**config.mk**
```make
export PLATFORM = asap7
export DESIGN_NAME = xdma_dsc_gen_flat
export DESIGN_NICKNAME = d
export VERILOG_FILES = /design/src/rtl/xdma_dsc_gen_pkg.sv /design/src/rtl/xdma_dsc_gen_if.sv /design/src/rtl/xdma_dsc_credit.sv /design/src/rtl/xdma_dsc_gen.sv /design/src/flat_wrapper.sv
export SDC_FILE = /design/constraint.sdc
export NUM_CORES = 1
export LEC_CHECK = 0
export BUFFER_PORTS_ARGS = -buffer_cell BUFx4_ASAP7_75t_R
export CAP_MARGIN = 40
export CORE_MARGIN = 1
export CORE_UTILIZATION = 56
export CORNER = BC
export DETAILED_ROUTE_END_ITERATION = 7
export GPL_ROUTABILITY_DRIVEN = 0
export GPL_TIMING_DRIVEN = 0
export PLACE_DENSITY_LB_ADDON = 0.1
export SLEW_MARGIN = 20
export SYNTH_ARGS = -nofsm -noshare
export SYNTH_HDL_FRONTEND = slang
export SYNTH_SLANG_ARGS = --single-unit
```
**constraint.sdc**
```tcl
# times in ps, capacitances in fF
create_clock -name clk -period 490 [get_ports clk]
set_clock_uncertainty 5 [all_clocks]
set_input_delay 73.5 -clock clk [delete_from_list [all_inputs] [get_ports clk]]
set_output_delay 73.5 -clock clk [all_outputs]
set_load 1 [all_outputs]
```
**src/rtl/xdma_dsc_gen_pkg.sv**
```systemverilog
// rtl/xdma_dsc_gen_pkg.sv - shared constants and state type for the XDMA descriptor generator
//
// Package xdma_dsc_pkg: command field positions inside the 104-bit command
// beat, direction selectors, and the generator state enum. No ports.
package xdma_dsc_pkg;

  localparam int CMD_W    = 104;
  localparam int ADDR_LSB = 32;
  localparam int ADDR_MSB = 95;
  localparam int LEN_MSB  = 22;

  localparam int DIR_C2H = 0;
  localparam int DIR_H2C = 1;

  typedef enum logic {
    ST_IDLE  = 1'b0,
    ST_ISSUE = 1'b1
  } state_e;

endpackage

```
**src/rtl/xdma_dsc_gen_if.sv**
```systemverilog
// rtl/xdma_dsc_gen_if.sv - XDMA descriptor-bypass port bundle
//
// Signals:
//   dsc_ready     XDMA can take a descriptor
//   dsc_load      descriptor transferred this cycle
//   dsc_ctl       control word (driven 0)
//   dsc_src_addr  source address (H2C chunk address)
//   dsc_dst_addr  destination address (C2H chunk address)
//   dsc_len       chunk byte length
//   dsc_done      one-cycle pulse per completed descriptor
// Modports: master = descriptor generator, slave = XDMA side.
interface xdma_dsc_gen_if;

  logic        dsc_ready;
  logic        dsc_load;
  logic [15:0] dsc_ctl;
  logic [63:0] dsc_src_addr;
  logic [63:0] dsc_dst_addr;
  logic [27:0] dsc_len;
  logic        dsc_done;

  modport master (
    input  dsc_ready, dsc_done,
    output dsc_load, dsc_ctl, dsc_src_addr, dsc_dst_addr, dsc_len
  );

  modport slave (
    output dsc_ready, dsc_done,
    input  dsc_load, dsc_ctl, dsc_src_addr, dsc_dst_addr, dsc_len
  );

endinterface

```
**src/rtl/xdma_dsc_credit.sv**
```systemverilog
// rtl/xdma_dsc_credit.sv - outstanding-descriptor credit counter
//
// Ports:
//   clk, resetn  clock, synchronous active-low reset
//   inc          one descriptor issued this cycle
//   dec          one descriptor completed this cycle
//   count        issued-but-not-completed descriptors
//   credit_ok    count below MAX_OUTSTANDING, another issue is allowed
//   underflow    sticky: a completion arrived with nothing outstanding
module xdma_dsc_credit #(
  parameter int MAX_OUTSTANDING = 8,
  parameter int CNT_W           = 8
) (
  input  logic             clk,
  input  logic             resetn,
  input  logic             inc,
  input  logic             dec,
  output logic [CNT_W-1:0] count,
  output logic             credit_ok,
  output logic             underflow
);

  localparam logic [CNT_W-1:0] LIMIT = CNT_W'(MAX_OUTSTANDING);

  always_ff @(posedge clk) begin
    if (!resetn) begin
      count     <= '0;
      underflow <= 1'b0;
    end else begin
      case ({inc, dec})
        2'b10: count <= count + CNT_W'(1);
        2'b01: begin
          // A stray completion never wraps the counter; it is only flagged.
          if (count == '0) underflow <= 1'b1;
          else             count     <= count - CNT_W'(1);
        end
        default: ;
      endcase
    end
  end

  assign credit_ok = (count < LIMIT);

endmodule

```
**src/rtl/xdma_dsc_gen.sv**
```systemverilog
// rtl/xdma_dsc_gen.sv - splits transfer commands into XDMA bypass descriptors
//
// Optional feature macro: XDMA_DSC_GEN_STATS_EN (adds stat_cmds / stat_dscs).
// Ports:
//   clk, resetn       clock, synchronous active-low reset
//   S_AXIS_tdata      command: [95:32] host address, [22:0] byte length
//   S_AXIS_tvalid     command valid
//   S_AXIS_tready     command accepted when tvalid && tready
//   dsc               descriptor-bypass port (xdma_dsc_gen_if.master)
//   busy              a command is being split or descriptors are outstanding
//   err_underflow     sticky: dsc_done seen with nothing outstanding
//   stat_cmds         (macro only) non-empty commands accepted
//   stat_dscs         (macro only) descriptors loaded
module xdma_dsc_gen
  import xdma_dsc_pkg::*;
#(
  parameter int          DIRECTION       = DIR_C2H,
  parameter logic [31:0] MAX_CHUNK       = 32'h0001_0000,
  parameter int          MAX_OUTSTANDING = 8,
  parameter int          CNT_W           = 8
) (
  input  logic              clk,
  input  logic              resetn,
  input  logic [CMD_W-1:0]  S_AXIS_tdata,
  input  logic              S_AXIS_tvalid,
  output logic              S_AXIS_tready,
  xdma_dsc_gen_if.master    dsc,
  output logic              busy,
  output logic              err_underflow
`ifdef XDMA_DSC_GEN_STATS_EN
  ,
  output logic [31:0]       stat_cmds,
  output logic [31:0]       stat_dscs
`endif
);

  state_e           state, state_nxt;
  logic [63:0]      addr, addr_nxt;
  logic [LEN_MSB:0] rem, rem_nxt;
  logic [LEN_MSB:0] chunk;
  logic             in_issue;
  logic             accept;
  logic             load;
  logic             credit_ok;
  logic [CNT_W-1:0] outstanding;

  logic unused_cmd_bits;
  assign unused_cmd_bits = ^{S_AXIS_tdata[CMD_W-1:ADDR_MSB+1], S_AXIS_tdata[ADDR_LSB-1:LEN_MSB+1]};

  // MAX_CHUNK may be 2^23, one bit wider than rem; the comparison is done at
  // 32 bits and the truncated MAX_CHUNK is only selected when rem exceeds it.
  assign chunk    = (32'(rem) > MAX_CHUNK) ? MAX_CHUNK[LEN_MSB:0] : rem;
  assign in_issue = (state == ST_ISSUE);

  assign S_AXIS_tready = resetn && (state == ST_IDLE);
  assign accept        = S_AXIS_tvalid && S_AXIS_tready;
  assign load          = resetn && in_issue && dsc.dsc_ready && credit_ok;

  always_ff @(posedge clk) begin
    if (!resetn) begin
      state <= ST_IDLE;
      addr  <= '0;
      rem   <= '0;
    end else begin
      state <= state_nxt;
      addr  <= addr_nxt;
      rem   <= rem_nxt;
    end
  end

  always_comb begin
    state_nxt = state;
    addr_nxt  = addr;
    rem_nxt   = rem;
    case (state)
      ST_IDLE: begin
        if (accept) begin
          addr_nxt = S_AXIS_tdata[ADDR_MSB:ADDR_LSB];
          rem_nxt  = S_AXIS_tdata[LEN_MSB:0];
          // Zero-length commands are swallowed without leaving IDLE.
          if (S_AXIS_tdata[LEN_MSB:0] != '0) state_nxt = ST_ISSUE;
        end
      end
      ST_ISSUE: begin
        if (load) begin
          addr_nxt = addr + 64'(chunk);
          rem_nxt  = rem - chunk;
          if (rem == chunk) state_nxt = ST_IDLE;
        end
      end
      default: state_nxt = ST_IDLE;
    endcase
  end

  assign dsc.dsc_load = load;
  assign dsc.dsc_ctl  = '0;
  assign dsc.dsc_len  = in_issue ? 28'(chunk) : '0;

  if (DIRECTION == DIR_H2C) begin : g_h2c
    assign dsc.dsc_src_addr = in_issue ? addr : '0;
    assign dsc.dsc_dst_addr = '0;
  end else begin : g_c2h
    assign dsc.dsc_src_addr = '0;
    assign dsc.dsc_dst_addr = in_issue ? addr : '0;
  end

  xdma_dsc_credit #(
    .MAX_OUTSTANDING (MAX_OUTSTANDING),
    .CNT_W           (CNT_W)
  ) u_credit (
    .clk       (clk),
    .resetn    (resetn),
    .inc       (load),
    .dec       (dsc.dsc_done),
    .count     (outstanding),
    .credit_ok (credit_ok),
    .underflow (err_underflow)
  );

  assign busy = (state != ST_IDLE) || (outstanding != '0);

`ifdef XDMA_DSC_GEN_STATS_EN
  always_ff @(posedge clk) begin
    if (!resetn) begin
      stat_cmds <= '0;
      stat_dscs <= '0;
    end else begin
      if (accept && (S_AXIS_tdata[LEN_MSB:0] != '0)) stat_cmds <= stat_cmds + 32'd1;
      if (load) stat_dscs <= stat_dscs + 32'd1;
    end
  end
`endif

endmodule

```
**src/flat_wrapper.sv**
```systemverilog
// flat-port wrapper written by rule: the top's interface ports become plain ports
module xdma_dsc_gen_flat import xdma_dsc_pkg::*;
#(
  parameter int          DIRECTION       = DIR_C2H,
  parameter logic [31:0] MAX_CHUNK       = 32'h0001_0000,
  parameter int          MAX_OUTSTANDING = 8,
  parameter int          CNT_W           = 8
)
  (clk, resetn, S_AXIS_tdata, S_AXIS_tvalid, S_AXIS_tready, busy, err_underflow, dsc_dsc_ready, dsc_dsc_done, dsc_dsc_load, dsc_dsc_ctl, dsc_dsc_src_addr, dsc_dsc_dst_addr, dsc_dsc_len);
  xdma_dsc_gen_if dsc_i ();
  input  logic clk;
  input  logic resetn;
  input  logic [CMD_W-1:0] S_AXIS_tdata;
  input  logic S_AXIS_tvalid;
  output logic S_AXIS_tready;
  output logic busy;
  output logic err_underflow;
  input wire logic [$bits(dsc_i.dsc_ready)-1:0] dsc_dsc_ready;
  input wire logic [$bits(dsc_i.dsc_done)-1:0] dsc_dsc_done;
  output wire logic [$bits(dsc_i.dsc_load)-1:0] dsc_dsc_load;
  output wire logic [$bits(dsc_i.dsc_ctl)-1:0] dsc_dsc_ctl;
  output wire logic [$bits(dsc_i.dsc_src_addr)-1:0] dsc_dsc_src_addr;
  output wire logic [$bits(dsc_i.dsc_dst_addr)-1:0] dsc_dsc_dst_addr;
  output wire logic [$bits(dsc_i.dsc_len)-1:0] dsc_dsc_len;
  assign dsc_i.dsc_ready = dsc_dsc_ready;
  assign dsc_i.dsc_done = dsc_dsc_done;
  assign dsc_dsc_load = dsc_i.dsc_load;
  assign dsc_dsc_ctl = dsc_i.dsc_ctl;
  assign dsc_dsc_src_addr = dsc_i.dsc_src_addr;
  assign dsc_dsc_dst_addr = dsc_i.dsc_dst_addr;
  assign dsc_dsc_len = dsc_i.dsc_len;
  xdma_dsc_gen #(.DIRECTION(DIRECTION), .MAX_CHUNK(MAX_CHUNK), .MAX_OUTSTANDING(MAX_OUTSTANDING), .CNT_W(CNT_W)) u_core (.clk(clk), .resetn(resetn), .S_AXIS_tdata(S_AXIS_tdata), .S_AXIS_tvalid(S_AXIS_tvalid), .S_AXIS_tready(S_AXIS_tready), .dsc(dsc_i), .busy(busy), .err_underflow(err_underflow));
endmodule
```
**asap7_excerpts/config.mk**
```make
# From asap7/config.mk (excerpt)
# The design's config.mk overrides what is set with ?=.
export DONT_USE_CELLS          = *x1p*_ASAP7* *xp*_ASAP7*
export DONT_USE_CELLS          += SDF* ICG*
export PLACE_DENSITY ?= 0.60
export MIN_ROUTING_LAYER       ?= M2
export MIN_CLK_ROUTING_LAYER   ?= M4
export MAX_ROUTING_LAYER       ?= M7
```
**asap7_excerpts/tech.lef**
```lef
# From asap7/lef/asap7_tech_1x_201209.lef (excerpt)
LAYER M1
  TYPE ROUTING ;
  DIRECTION VERTICAL ;
  PITCH 0.036 ;
  WIDTH 0.018 ;
END M1
LAYER M2
  TYPE ROUTING ;
  DIRECTION HORIZONTAL ;
  WIDTH 0.018 ;
  PITCH 0.045 0.036 ;
END M2
LAYER M3
  TYPE ROUTING ;
  DIRECTION VERTICAL ;
  PITCH 0.036 ;
  WIDTH 0.018 ;
END M3
LAYER M4
  TYPE ROUTING ;
  DIRECTION HORIZONTAL ;
  PITCH 0.048 ;
  WIDTH 0.024 ;
END M4
LAYER M5
  TYPE ROUTING ;
  DIRECTION VERTICAL ;
  PITCH 0.048 ;
  WIDTH 0.024 ;
END M5
LAYER M6
  TYPE ROUTING ;
  DIRECTION HORIZONTAL ;
  PITCH 0.064 ;
  WIDTH 0.032 ;
END M6
LAYER M7
  TYPE ROUTING ;
  DIRECTION VERTICAL ;
  PITCH 0.064 ;
  WIDTH 0.032 ;
  TYPE ROUTING ;
  DIRECTION VERTICAL ;
END M7
# From asap7/lef/asap7sc7p5t_28_R_1x_220121a.lef (excerpt)
SITE asap7sc7p5t
  CLASS CORE ;
  SIZE 0.054 BY 0.270 ;
END asap7sc7p5t
```
**asap7_excerpts/setRC.tcl**
```tcl
# From asap7/setRC.tcl (excerpt)
# kohm/um and fF/um, for estimates until the routed wires are extracted.
set_layer_rc -layer M2 -resistance 4.62311E-02 -capacitance 1.84542E-01
set_layer_rc -layer M3 -resistance 3.63251E-02 -capacitance 1.53955E-01
set_layer_rc -layer M4 -resistance 2.03083E-02 -capacitance 1.89434E-01
set_layer_rc -layer M5 -resistance 1.93005E-02 -capacitance 1.71593E-01
set_layer_rc -layer M6 -resistance 1.18619E-02 -capacitance 1.76146E-01
set_layer_rc -layer M7 -resistance 1.25311E-02 -capacitance 1.47030E-01
set_wire_rc -signal -resistance 3.23151E-02 -capacitance 1.73323E-01
set_wire_rc -clock -resistance 5.13971E-02 -capacitance 1.44549E-01
```
**asap7_excerpts/cells.lib**
```liberty
/* Excerpt of the cell library that the flow read, with its values unchanged. Cells: for some kinds
   of gate, the type with the most total area after synthesis (run 1). It also covers part of the
   worst setup path after layout (run 1). Delay tables are given for some arcs of that path. Where
   several tables fit an arc's edges, the slowest sets its delay; tables that set no delay on this
   path are left out. All files have the units and conditions of the first. Other cells, attributes
   and tables are omitted. */
/* asap7/lib/NLDM/asap7sc7p5t_AO_RVT_FF_nldm_211120.lib.gz */
library (asap7sc7p5t_AO_RVT_FF_nldm_211120) {
  delay_model : table_lookup;
  capacitive_load_unit (1,ff);
  leakage_power_unit : "1pW";
  time_unit : "1ps";
  voltage_unit : "1V";
  input_threshold_pct_fall : 50;
  input_threshold_pct_rise : 50;
  nom_temperature : 0;
  nom_voltage : 0.77;
  output_threshold_pct_fall : 50;
  output_threshold_pct_rise : 50;
  slew_lower_threshold_pct_fall : 10;
  slew_lower_threshold_pct_rise : 10;
  slew_upper_threshold_pct_fall : 90;
  slew_upper_threshold_pct_rise : 90;
  operating_conditions (PVT_0P77V_0C) {
    process : 1;
    temperature : 0;
    voltage : 0.77;
  }
  lu_table_template (delay_template_7x7_x1) {
    variable_1 : input_net_transition;
    variable_2 : total_output_net_capacitance;
  }
  cell (AO32x1_ASAP7_75t_R) {
    area : 0.11664;
    pin (Y) {
      direction : output;
      function : "(A1 * A2 * A3) + (B1 * B2)";
      timing () {
        related_pin : "A2";
        timing_sense : positive_unate;
        timing_type : combinational;
        when : "(A1 * A3 * B1 * !B2)";
        cell_fall (delay_template_7x7_x1) {
          index_1 ("5, 10, 20, 40, 80, 160, 320");
          index_2 ("0.72, 1.44, 2.88, 5.76, 11.52, 23.04, 46.08");
          values ( \
            "20.2424, 22.6815, 26.7646, 33.937, 47.5097, 74.217, 127.483", \
            "21.3967, 23.839, 27.9285, 35.1319, 48.7043, 75.415, 128.674", \
            "23.6934, 26.1286, 30.1894, 37.3923, 50.9531, 77.6618, 130.921", \
            "27.67, 30.1385, 34.2871, 41.5321, 55.1394, 81.8479, 135.121", \
            "33.7768, 36.3974, 40.6755, 48.0436, 61.6876, 88.4024, 141.656", \
            "43.0554, 45.8891, 50.3914, 57.974, 71.7443, 98.5528, 151.879", \
            "57.7046, 60.8854, 65.8004, 73.7967, 87.7961, 114.636, 167.954" \
          );
        }
      }
    }
    pin (A1) {
      direction : input;
      capacitance : 0.555933;
    }
    pin (A2) {
      direction : input;
      capacitance : 0.469737;
    }
    pin (A3) {
      direction : input;
      capacitance : 0.517448;
    }
    pin (B1) {
      direction : input;
      capacitance : 0.485909;
    }
    pin (B2) {
      direction : input;
      capacitance : 0.443089;
    }
  }
}
/* asap7/lib/NLDM/asap7sc7p5t_INVBUF_RVT_FF_nldm_220122.lib.gz */
library (asap7sc7p5t_INVBUF_RVT_FF_nldm_211120) {
  lu_table_template (delay_template_7x7_x1) {
    variable_1 : input_net_transition;
    variable_2 : total_output_net_capacitance;
  }
  cell (BUFx2_ASAP7_75t_R) {
    area : 0.0729;
    leakage_power () {
      value : 86.9786;
    }
    pin (Y) {
      direction : output;
      function : "A";
    }
    pin (A) {
      direction : input;
      capacitance : 0.577042;
    }
  }
  cell (BUFx6f_ASAP7_75t_R) {
    area : 0.1458;
    pin (Y) {
      direction : output;
      function : "A";
      timing () {
        related_pin : "A";
        timing_sense : positive_unate;
        timing_type : combinational;
        cell_fall (delay_template_7x7_x1) {
          index_1 ("5, 10, 20, 40, 80, 160, 320");
          index_2 ("2.88, 5.76, 11.52, 23.04, 46.08, 92.16, 184.32");
          values ( \
            "11.6621, 13.293, 16.0337, 20.8956, 30.1405, 48.369, 84.7359", \
            "13.3651, 14.9841, 17.745, 22.5971, 31.841, 50.0699, 86.4332", \
            "16.4406, 18.0847, 20.795, 25.6444, 34.9128, 53.1437, 89.5148", \
            "20.8547, 22.59, 25.426, 30.38, 39.6808, 57.9089, 94.2168", \
            "27.0463, 28.9333, 31.9833, 37.1106, 46.4456, 64.7215, 101.006", \
            "35.7222, 37.8226, 41.1084, 46.4533, 55.8543, 74.0139, 110.301", \
            "48.2373, 50.5824, 54.2681, 60.1279, 69.7688, 87.9994, 124.265" \
          );
        }
      }
    }
    pin (A) {
      direction : input;
      capacitance : 1.33316;
    }
  }
}
/* asap7/lib/NLDM/asap7sc7p5t_SIMPLE_RVT_FF_nldm_211120.lib.gz */
library (asap7sc7p5t_SIMPLE_RVT_FF_nldm_250407) {
  lu_table_template (delay_template_7x7) {
    variable_1 : input_net_transition;
    variable_2 : total_output_net_capacitance;
  }
  cell (AND3x1_ASAP7_75t_R) {
    area : 0.08748;
    pin (Y) {
      direction : output;
      function : "(A * B * C)";
      timing () {
        related_pin : "B";
        timing_sense : positive_unate;
        timing_type : combinational;
        cell_rise (delay_template_7x7) {
          index_1 ("5, 10, 20, 40, 80, 160, 320");
          index_2 ("0.72, 1.44, 2.88, 5.76, 11.52, 23.04, 46.08");
          values ( \
            "16.7725, 19.377, 23.8259, 31.8249, 47.072, 77.2787, 137.556", \
            "17.7186, 20.3156, 24.7689, 32.771, 48.0234, 78.2219, 138.515", \
            "19.5793, 22.1907, 26.653, 34.652, 49.9277, 80.1295, 140.418", \
            "22.2795, 24.9614, 29.5257, 37.6974, 53.023, 83.2383, 143.532", \
            "26.2325, 28.9676, 33.5729, 41.7565, 57.2065, 87.5833, 147.897", \
            "31.7725, 34.6854, 39.4779, 47.7063, 63.1082, 93.4879, 153.993", \
            "39.2848, 42.629, 47.7858, 56.3258, 71.9671, 102.407, 162.912" \
          );
        }
      }
    }
    pin (A) {
      direction : input;
      capacitance : 0.653322;
    }
    pin (B) {
      direction : input;
      capacitance : 0.612447;
    }
    pin (C) {
      direction : input;
      capacitance : 0.645417;
    }
  }
  cell (NOR2x1_ASAP7_75t_R) {
    area : 0.08748;
    cell_leakage_power : 45.8729;
    leakage_power () {
      value : 45.8729;
    }
    pin (Y) {
      direction : output;
      function : "(!A * !B)";
    }
    pin (A) {
      direction : input;
      capacitance : 1.08944;
    }
    pin (B) {
      direction : input;
      capacitance : 1.10419;
    }
  }
}
/* asap7/lib/NLDM/asap7sc7p5t_SEQ_RVT_FF_nldm_220123.lib */
library (asap7sc7p5t_SEQ_RVT_FF_nldm_220123) {
  cell (DFFHQNx1_ASAP7_75t_R) {
    area : 0.2916;
    leakage_power () {
      value : 150.698;
    }
    pin (QN) {
      direction : output;
      function : "IQN";
    }
    pin (CLK) {
      direction : input;
      capacitance : 0.52201;
    }
    pin (D) {
      direction : input;
      capacitance : 0.62135;
    }
    ff (IQN,IQNN) {
      clocked_on : "CLK";
      next_state : "!D";
    }
  }
}
```
**The excerpt's cells in the synthesized netlist (run 1)**

Cells by type:

| library cell | number | total area (um2) |
|---|---|---|
| DFFHQNx1 | 97 | 28.285 |
| BUFx2 | 184 | 13.414 |
| NOR2x1 | 92 | 8.048 |
| AO32x1 | 65 | 7.582 |
| AND3x1 | 67 | 5.861 |
| BUFx6f | 5 | 0.729 |
| other types (40) | 791 | 78.805 |
| all cells | 1301 | 142.724 |

**Worst setup path after layout (run 1), arc by arc**

Loads are pin plus wire capacitance. Wire resistance can move a delay away from a plain table lookup.

- Path type: register to register
- Launch clock arrival: 50.9 ps

Arcs:

| library cell | pins | transitions | input wire delay (ps) | input transition (ps) | output load (fF) | cell delay (ps) | arrival at the output (ps) |
|---|---|---|---|---|---|---|---|
| DFFHQNx1 | CLK -> QN | rise -> rise | 0.0 | 23.8 | 5.49 | 55.4 | 106.3 |
| AND3x1 | A -> Y | rise -> rise | 0.5 | 41.7 | 0.65 | 23.2 | 130.0 |
| BUFx2 | A -> Y | rise -> rise | 0.0 | 9.2 | 8.35 | 23.4 | 153.5 |
| NAND2x2 | B -> Y | rise -> fall | 0.8 | 29.2 | 10.67 | 20.6 | 174.9 |
| OA31x2 | B1 -> Y | fall -> fall | 0.8 | 33.6 | 9.87 | 39.2 | 214.9 |
| BUFx6f | A -> Y | fall -> fall | 4.0 | 36.3 | 9.35 | 22.8 | 241.7 |
| OR4x1 | C -> Y | fall -> fall | 0.9 | 13.7 | 1.25 | 28.6 | 271.2 |
| AO32x1 | A2 -> Y | fall -> fall | 0.1 | 13.1 | 2.92 | 28.4 | 299.7 |
| AO211x2 | C -> Y | fall -> fall | 0.6 | 19.8 | 4.74 | 24.6 | 324.9 |
| AOI21x1 | A1 -> Y | fall -> rise | 1.4 | 18.0 | 4.16 | 18.4 | 344.6 |
| AND3x1 | B -> Y | rise -> rise | 1.3 | 30.4 | 4.14 | 31.1 | 377.0 |
| BUFx6f | A -> Y | rise -> rise | 1.4 | 30.7 | 9.81 | 20.6 | 399.0 |
| AND5x1 | D -> Y | rise -> rise | 0.5 | 14.5 | 0.69 | 30.2 | 429.7 |
| AO21x1 | B -> Y | rise -> rise | 0.0 | 12.5 | 0.80 | 12.6 | 442.3 |
| OA21x2 | A2 -> Y | rise -> rise | 0.1 | 8.4 | 0.73 | 14.9 | 457.3 |

- Arrival: 457.4 ps
- Data required time: 529.6 ps
- Slack: 72.2 ps

==> flow_summary_export.csv, run 1 <==
group,metric,value,unit
timing,hold_viol,0,
power,p_comb_frac,0.515,
global_route,overflow,0,
final_layout,final_cell_mix,"BUFx2, BUFx4, INVx1, DFFHQNx1, NOR2x1",
global_route,first_global_vias,12200,
timing,worstMarginPinSlew,97.1,ps
yosys,synth.distinct_cells,46,
clock_network,clkTransAtPathRegs,24,ps
yosys,synth_seq_cells,97,
detailed_routing,route.detailed.drc,0,
critical_path,cp.arrival,457,ps
clock_network,post_cts_resized,0,
yosys,syn_inst,1301,
clock_network,clock_sinks,97,
timing,setup_ws,72.2,ps
die,io-pin-count,285,
clock_network,root_buffer,"BUFx4",
detailed_routing,via_count,14000,
detailed_routing,wl_m3,2100,microns
timing,hold_slack,37.8,ps
clock_network,cts_buffer_depth,2,
die,die_w,18.0,microns
detailed_routing,via_per_inst,8.26,
critical_path,start_kind,"register",
yosys,ys_warn_count,1,
power,power_density,7130,mW/mm^2
clock_network,clkLatencyLatePin,52,ps
yosys,avgSynthCellArea,0.110,sq um
power,power.switching,0.505,mW
critical_path,worstPathRequired,530,ps
detailed_routing,drt-pass1-iter-count,4,
final_layout,nNetsFinal,1689,
final_layout,fillers,1520,
yosys,ys_seq_area_frac,0.198,
die,die-area,323,sq um
detailed_routing,routed_wl,4640,microns
timing,relSlewSlack,0.697,
timing,finalSetupTns,0,ps
final_layout,finish.utilization,0.680,
placed_design,port_buffers,175,
flow_run,max_cap_viol_count,0,
placed_design,post_dp_cell_area,168,sq um
final_layout,regArea,28.3,sq um
clock_network,hold_buffers,0,
detailed_routing,drt-m2-wl,1480,microns
timing,setup_viol,0,
yosys,syn-cell-area,143,sq um
power,clkPwrFrac,0.153,
power,seqPwrFrac,0.332,
detailed_routing,dr_wl_m4,917,microns
final_layout,final_cell_area,170,sq um
yosys,async_reset_ff_frac,0,
global_route,grt_usage,0.167,
yosys,synthFlopType,"DFFHQNx1",
clock_network,tritoncts,"done",
die,rows,58,
placed_design,dpl_worst_slack,84.2,ps
final_layout,antennaDiodeCount,0,
power,swShare,0.417,
power,p_int,0.706,mW
timing,timing.final.max_slew_violations,0,
clock_network,cts_setup_buffers,0,
min_path,hold_path.class,"in2reg",
power,leakagePower,113,nW
detailed_routing,drtAntennaViolNets,0,
critical_path,end_kind,"register",
run_status,status,"completed",
die,floorplan.initialDensity,0.572,
detailed_routing,wl_per_cell,2.73,microns
die,fp.dieH,18.0,microns
global_route,grt_max_degree,18,
clock_network,htree_levels,3,
clock_network,numCtsBuffers,9,
die,core,249,sq um
global_route,grt_pass1_wl,6740,microns
timing,timing.fmax,2390,MHz
critical_path,critPathKind,"reg2reg",
final_layout,areaGrowthSynthToFinish,18.9,%
timing,min_period,418,ps
placed_design,dpl.hpwl,3580,microns
timing,rsz0062_at_grt,"no",
critical_path,worstPathMaxFanout,10,
timing,period_share,0.853,
final_layout,multi_input_area,94.5,sq um
power,ir_drop,2600,uV
final_layout,drive_above_1_share,0.421,
detailed_routing,drtIter0Drc,392,
[metrics by stage]
stage                     std cells  total power [mW]
after floorplan                1391             0.894
after global placement         1682              1.02
after detailed placement       1682              1.02
after CTS                      1698              1.20
after global routing           1698              1.23
final                          1698              1.21
[worst paths after layout]
path / from / endpoint / slack, ps / cells after the start
worst min register to register: u_core.addr[1] / u_core.addr[1] / 48 / 1
worst min-delay path: S_AXIS_tdata[72] / u_core.addr[40] / 38 / 2
worst max register to register: u_core.rem[20] / u_core.addr[41] / 72 / 14
worst max-delay path: u_core.rem[20] / u_core.addr[41] / 72 / 14
[power groups by stage]
stage / combinational [mW] / clock [mW] / sequential, mW
after detailed placement: 0.611 / 0 / 0.413
after global placement: 0.606 / 0 / 0.413
after global routing: 0.640 / 0.190 / 0.404
after CTS: 0.612 / 0.182 / 0.401
after floorplan: 0.488 / 0 / 0.407
final: 0.624 / 0.185 / 0.402
[critical path: stages (launching register included)]
cell	delay, ps
DFFHQNx1	55
AND3x1	23
BUFx2	23
NAND2x2	21
OA31x2	39
BUFx6f	23
OR4x1	29
AO32x1	28
AO211x2	25
AOI21x1	18
AND3x1	31
BUFx6f	21
AND5x1	30
AO21x1	13
OA21x2	15
[synth_stat cells (4+ instances only)]
cell / count / share of area
AND2x2: 64 / 0.039
AND3x1: 67 / 0.041
AND4x1: 34 / 0.024
AND5x1: 9 / 0.0074
AO211x2: 4 / 0.0065
AO21x1: 64 / 0.039
AO221x1: 18 / 0.018
AO22x1: 5 / 0.0046
AO32x1: 65 / 0.053
AOI211x1: 8 / 0.0098
AOI21x1: 22 / 0.018
BUFx2: 184 / 0.094
BUFx3: 5 / 0.0031
BUFx6f: 5 / 0.0051
DFFHQNx1: 97 / 0.20
INVx1: 119 / 0.036
MAJx2: 12 / 0.011
NAND2x1: 57 / 0.035
NAND3x1: 9 / 0.010
NOR2x1: 92 / 0.056
NOR3x1: 7 / 0.0079
OA211x2: 40 / 0.033
OA21x2: 59 / 0.042
OA31x2: 6 / 0.0092
OAI21x1: 14 / 0.011
OR2x2: 44 / 0.027
OR3x1: 62 / 0.038
OR4x1: 50 / 0.036
OR5x1: 14 / 0.011
XNOR2x2: 30 / 0.034
[cell type report]
| type | count | area share |
|---|---|---|
| multi-input combinational | 889 | 0.557 |
| sequential | 97 | 0.167 |
| timing repair buffer | 175 | 0.105 |
| buffer | 195 | 0.0866 |
| inverter | 119 | 0.0307 |
| tie | 91 | 0.0234 |
| tap | 116 | 0.0199 |
| clock buffer | 10 | 0.00610 |
| clock inverter | 6 | 0.00481 |
[metal layers]
metal  track usage  vias to the layer above  share of wire
M6               0                        0        0.00043
M7               0                        -              0
M5          0.0331                        2          0.032
M3           0.321                     1628           0.45
M2           0.390                     7130           0.32
M4          0.0713                      223           0.20
M1               -                     5036              -
[registers in the layout, summed over array words and instances, names as in the netlist]
register,count
u_core.addr,64
u_core.rem,23
u_core.u_credit.count,8
u_core.in_issue,1
u_core.u_credit.underflow,1
[cells by family after synthesis]
family / count (synthesis) / synth area share
and+or+nand+nor: 513 / 0.338
buffers and inverters: 314 / 0.139
AOI/OAI and AO/OA: 329 / 0.272
other: 1 / 0.000306
DFF: 97 / 0.198
xor gates and xnor gates: 32 / 0.0360
adders and majority gates: 15 / 0.0153
(Power assumes the default switching activity.)
==> run 2, diff against run 1 <==
Settings changed: RECOVER_POWER set to 50.
==> run 2 against run 1 <==
  * Fmax is 3.2% lower
  * Sequential power hardly changed
  * Flip-flop and latch count stayed put
  * Clock-buffer cell count stayed put
  * Critical path type unchanged
  * Final cell count stayed put
  * Non-clock buffer count stayed put
  * Highest routed layer unchanged
==> flow_summary_export.csv, run 2 (synthesis results as in run 1) <==
group,metric,value,unit
critical_path,critPathKind,"reg2reg",
final_layout,drive_above_1_share,0.420,
detailed_routing,route.detailed.drc,0,
power,power_density,7110,mW/mm^2
die,core,249,sq um
final_layout,final_cell_mix,"BUFx2, BUFx4, INVx1, DFFHQNx1, NOR2x1",
min_path,hold_path.class,"in2reg",
global_route,grt_max_degree,18,
detailed_routing,drt-m2-wl,1460,microns
clock_network,cts_setup_buffers,0,
clock_network,clkTransAtPathRegs,24,ps
power,clkPwrFrac,0.153,
clock_network,htree_levels,3,
global_route,grt_pass1_wl,6740,microns
power,seqPwrFrac,0.333,
critical_path,end_kind,"register",
critical_path,reg2reg_from,"u_core.rem[20]",
critical_path,worstPathMaxFanout,10,
final_layout,largest_register_ffs,64,
power,p_int,0.703,mW
power,swShare,0.417,
critical_path,start_kind,"register",
timing,rsz0062_at_grt,"no",
die,fp.dieH,18.0,microns
global_route,overflow,0,
power,p_comb_frac,0.513,
die,die-area,323,sq um
final_layout,regMostFlops,"u_core.addr",
timing,hold_viol,0,
detailed_routing,routed_wl,4640,microns
placed_design,port_buffers,175,
critical_path,ff2ff_path_depth,14,
power,power.switching,0.503,mW
detailed_routing,drt-pass1-iter-count,5,
die,rows,58,
die,io-pin-count,285,
global_route,grt_usage,0.167,
placed_design,dpl.hpwl,3580,microns
global_route,first_global_vias,12200,
final_layout,nNetsFinal,1689,
power,ir_drop,2600,uV
detailed_routing,dr_wl_m4,922,microns
critical_path,cp.arrival,471,ps
timing,finalSetupTns,0,ps
clock_network,root_buffer,"BUFx4",
clock_network,numCtsBuffers,9,
final_layout,areaGrowthSynthToFinish,18.8,%
die,floorplan.initialDensity,0.572,
final_layout,layout_commonest_cell,"BUFx2",
timing,timing.final.max_slew_violations,0,
timing,setup_viol,0,
detailed_routing,via_per_inst,8.28,
run_status,status,"completed",
min_path,holdCritStartpoint,"S_AXIS_tdata[72]",
clock_network,hold_buffers,0,
min_path,min_path_cells,2,
timing,hold_slack,37.8,ps
detailed_routing,drtAntennaViolNets,0,
clock_network,post_cts_resized,0,
detailed_routing,drtIter0Drc,398,
power,leakagePower,113,nW
flow_run,max_cap_viol_count,0,
placed_design,post_dp_cell_area,168,sq um
detailed_routing,wl_per_cell,2.73,microns
final_layout,reg.largest.list,"u_core.addr x64, u_core.rem x23, u_core.u_credit.count x8",
timing,worstMarginPinSlew,96.2,ps
timing,relSlewSlack,0.700,
timing,min_period,432,ps
detailed_routing,wl_m3,2090,microns
detailed_routing,via_count,14100,
clock_network,tritoncts,"done",
die,die_w,18.0,microns
critical_path,crit_start,"u_core.rem[20]",
timing,period_share,0.881,
final_layout,final_cell_area,170,sq um
clock_network,clkLatencyLatePin,53,ps
clock_network,clock_sinks,97,
final_layout,antennaDiodeCount,0,
timing,timing.fmax,2320,MHz
clock_network,cts_buffer_depth,2,
critical_path,worstPathRequired,530,ps
[run 2: final timing paths]
path | slack [ps] | to
worst max-delay path | 58 | u_core.addr[41]
worst min-delay path | 38 | u_core.addr[40]
worst max register to register | 58 | u_core.addr[41]
worst min register to register | 48 | u_core.addr[1]
[run 2: metrics by stage]
step / worst slack [ps] / cells / utilization / power (mW)
finish: 58.5 / 1698 / 0.680 / 1.21
global route: 55.9 / 1698 / 0.680 / 1.23
CTS: 86.2 / 1698 / 0.680 / 1.20
detailed placement: 84.2 / 1682 / 0.673 / 1.02
global placement: 83.4 / 1682 / 0.673 / 1.02
floorplan: 122 / 1391 / - / 0.894
[run 2: per-layer routing]
layer,vias to the layer above,global-route usage,share of wire
M2,7106,0.390,0.31
M4,251,0.0713,0.20
M6,0,0,0.0017
M3,1654,0.321,0.45
M1,5036,-,-
M5,9,0.0331,0.033
M7,-,0,0
[run 2: layout make-up]
type	count	area [sq um]
timing repair buffer	175	17.9
clock inverter	6	0.816
buffer	195	14.6
clock buffer	10	1.04
multi-input combinational	889	94.4
tie	91	3.98
sequential	97	28.3
tap	116	3.38
inverter	119	5.21
fill	1525	79.8
[run 2: power by group through the flow]
stage                     Sequential [mW]  Combinational [mW]  Clock (mW)
after floorplan                     0.407               0.488           0
after global placement              0.413               0.606           0
after detailed placement            0.413               0.611           0
after CTS                           0.401               0.612       0.182
after global routing                0.404               0.637       0.190
final                               0.402               0.620       0.185
[run 2: worst max-delay path: stages, from the launching register on]
cell	delay, ps
DFFHQNx1	55
AND3x1	23
BUFx2	22
NAND2x1	31
OA31x2	45
BUFx6f	23
OR4x1	36
AO32x1	33
AO31x2	16
AOI21x1	16
AND3x1	31
BUFx6f	21
AND5x1	30
AO21x1	13
OA21x2	15
==> run 3, diff against run 2 <==
Settings changed: CORE_UTILIZATION 56 to 38, GPL_TIMING_DRIVEN 0 to 1, MAX_ROUTING_LAYER set to M5.
==> run 3 against run 2 <==
  * Setup slack worse by 17 ps
  * Sequential power up 6.5%
  * Combinational power down 14%
  * Wire length down 5.2%
  * Via count down 10%
==> flow_summary_export.csv, run 3 (synthesis results as in run 1) <==
group,metric,value,unit
run_status,status,"completed",
clock_network,cts_setup_buffers,0,
critical_path,end_kind,"output pin",
timing,min_period,449,ps
timing,period_share,0.916,
critical_path,reg2reg_to,"u_core.addr[42]",
final_layout,finish.utilization,0.426,
die,fp.dieH,21.4,microns
power,power.switching,0.465,mW
final_layout,layout_commonest_cell,"BUFx4",
clock_network,root_buffer,"BUFx4",
clock_network,htree_levels,3,
timing,worstMarginPinSlew,206,ps
timing,setup_viol,0,
critical_path,start_kind,"register",
placed_design,post_dp_cell_area,156,sq um
global_route,grt_max_degree,69,
placed_design,dpl.hpwl,3250,microns
final_layout,largest_register_ffs,64,
final_layout,final_cell_area,158,sq um
placed_design,port_buffers,176,
final_layout,nNetsFinal,1515,
final_layout,reg.largest.list,"u_core.addr x64, u_core.rem x23, u_core.u_credit.count x8",
detailed_routing,wl_per_cell,2.84,microns
final_layout,drive_above_1_share,0.349,
final_layout,final_cell_mix,"BUFx4, INVx1, DFFHQNx1, NOR2x1, TIELOx1",
clock_network,clock_sinks,97,
min_path,hold_path.class,"in2reg",
power,leakagePower,101,nW
die,rows,71,
global_route,grt_usage,0.147,
power,clkPwrFrac,0.169,
clock_network,tritoncts,"done",
clock_network,clkLatencyLatePin,54,ps
clock_network,cts_buffer_depth,2,
timing,hold_viol,0,
power,ir_drop,2000,uV
detailed_routing,via_count,12600,
min_path,min_to,"u_core.addr[48]",
power,seqPwrFrac,0.370,
detailed_routing,via_per_inst,8.16,
final_layout,antennaDiodeCount,0,
timing,hold_slack,35.9,ps
final_layout,regArea,28.3,sq um
timing,setup_ws,41.3,ps
critical_path,cp.arrival,370,ps
final_layout,fillers,2024,
placed_design,dp.cells,1533,
power,p_comb_frac,0.461,
critical_path,ff2ff_path_depth,11,
global_route,first_global_vias,11300,
die,die-area,457,sq um
global_route,grt_pass1_wl,6440,microns
detailed_routing,routed_wl,4390,microns
min_path,holdCritStartpoint,"S_AXIS_tdata[80]",
power,finalPower,1.16,mW
detailed_routing,drt-pass1-iter-count,4,
critical_path,critPathKind,"reg2out",
power,swShare,0.401,
final_layout,final_cells,1548,
critical_path,worstPathMaxFanout,28,
die,die_w,21.4,microns
power,power_density,7340,mW/mm^2
detailed_routing,route.detailed.drc,0,
die,core,371,sq um
final_layout,areaGrowthSynthToFinish,10.6,%
min_path,min_path_cells,2,
detailed_routing,drtIter0Drc,307,
timing,finalSetupTns,0,ps
critical_path,worstPathRequired,412,ps
final_layout,multi_input_area,94.5,sq um
clock_network,hold_buffers,0,
flow_run,max_cap_viol_count,0,
critical_path,reg2reg_from,"u_core.rem[18]",
timing,timing.final.max_slew_violations,0,
timing,rsz0062_at_grt,"no",
global_route,overflow,0,
power,p_int,0.693,mW
clock_network,clkTransAtPathRegs,25,ps
timing,timing.fmax,2230,MHz
detailed_routing,drtAntennaViolNets,0,
timing,relSlewSlack,0.357,
clock_network,post_cts_resized,0,
critical_path,r2r_slack,49,ps
die,floorplan.initialDensity,0.385,
placed_design,dpl_worst_slack,53.2,ps
final_layout,regMostFlops,"u_core.addr",
die,io-pin-count,285,
clock_network,numCtsBuffers,9,
[run 3: cell types whose count changed in the layout (fill, tap and decap cells not counted), sizes merged]
cell,change
INV,-4
BUF,-172
[run 3: routing by layer]
| metal | routed length, microns | part of all wire | GRT usage |
|---|---|---|---|
| M7 | 0 | 0 | - |
| M6 | 0 | 0 | - |
| M5 | 175 | 0.040 | 0.0327 |
| M4 | 396 | 0.090 | 0.0267 |
| M3 | 1980 | 0.45 | 0.211 |
| M2 | 1840 | 0.42 | 0.278 |
[run 3: how the worst max path moves through the flow]
stage / startpoint / to / slack, ps / cells after the start
after floorplan: u_core.u_credit.count[5] / u_core.u_credit.count[6] / 122 / 16
after global placement: u_core.rem[20] / u_core.addr[57] / 53 / 13
after detailed placement: u_core.rem[20] / u_core.addr[57] / 53 / 13
after CTS: u_core.rem[20] / u_core.addr[59] / 57 / 13
after global routing: u_core.in_issue / dsc_dsc_load / 24 / 6
final: u_core.in_issue / dsc_dsc_load / 41 / 6
[run 3: critical path: stages, from the launching register on]
cell and delay, ps:
DFFHQNx1 116, INVx1 19, AND2x2 23, BUFx3 27, NAND2x1 38, INVx1 42, BUFx4 35
[run 3: layout make-up]
| class | instances | area share |
|---|---|---|
| Inverter | 119 | 0.0330 |
| Sequential cell | 97 | 0.179 |
| Tie cell | 91 | 0.0252 |
| Timing Repair Buffer | 196 | 0.126 |
| Clock inverter | 2 | 0.00277 |
| Multi-Input combinational cell | 889 | 0.598 |
| Clock buffer | 12 | 0.00951 |
| Tap cell | 142 | 0.0262 |
[run 3: power groups by stage]
stage	clock network, mW	logic, mW	registers, mW
6_report	0.196	0.534	0.428
5_1_grt	0.207	0.557	0.433
4_1_cts	0.197	0.533	0.428
3_5_place_dp	0	0.532	0.441
3_3_place_gp	0	0.529	0.441
2_1_floorplan	0	0.488	0.407
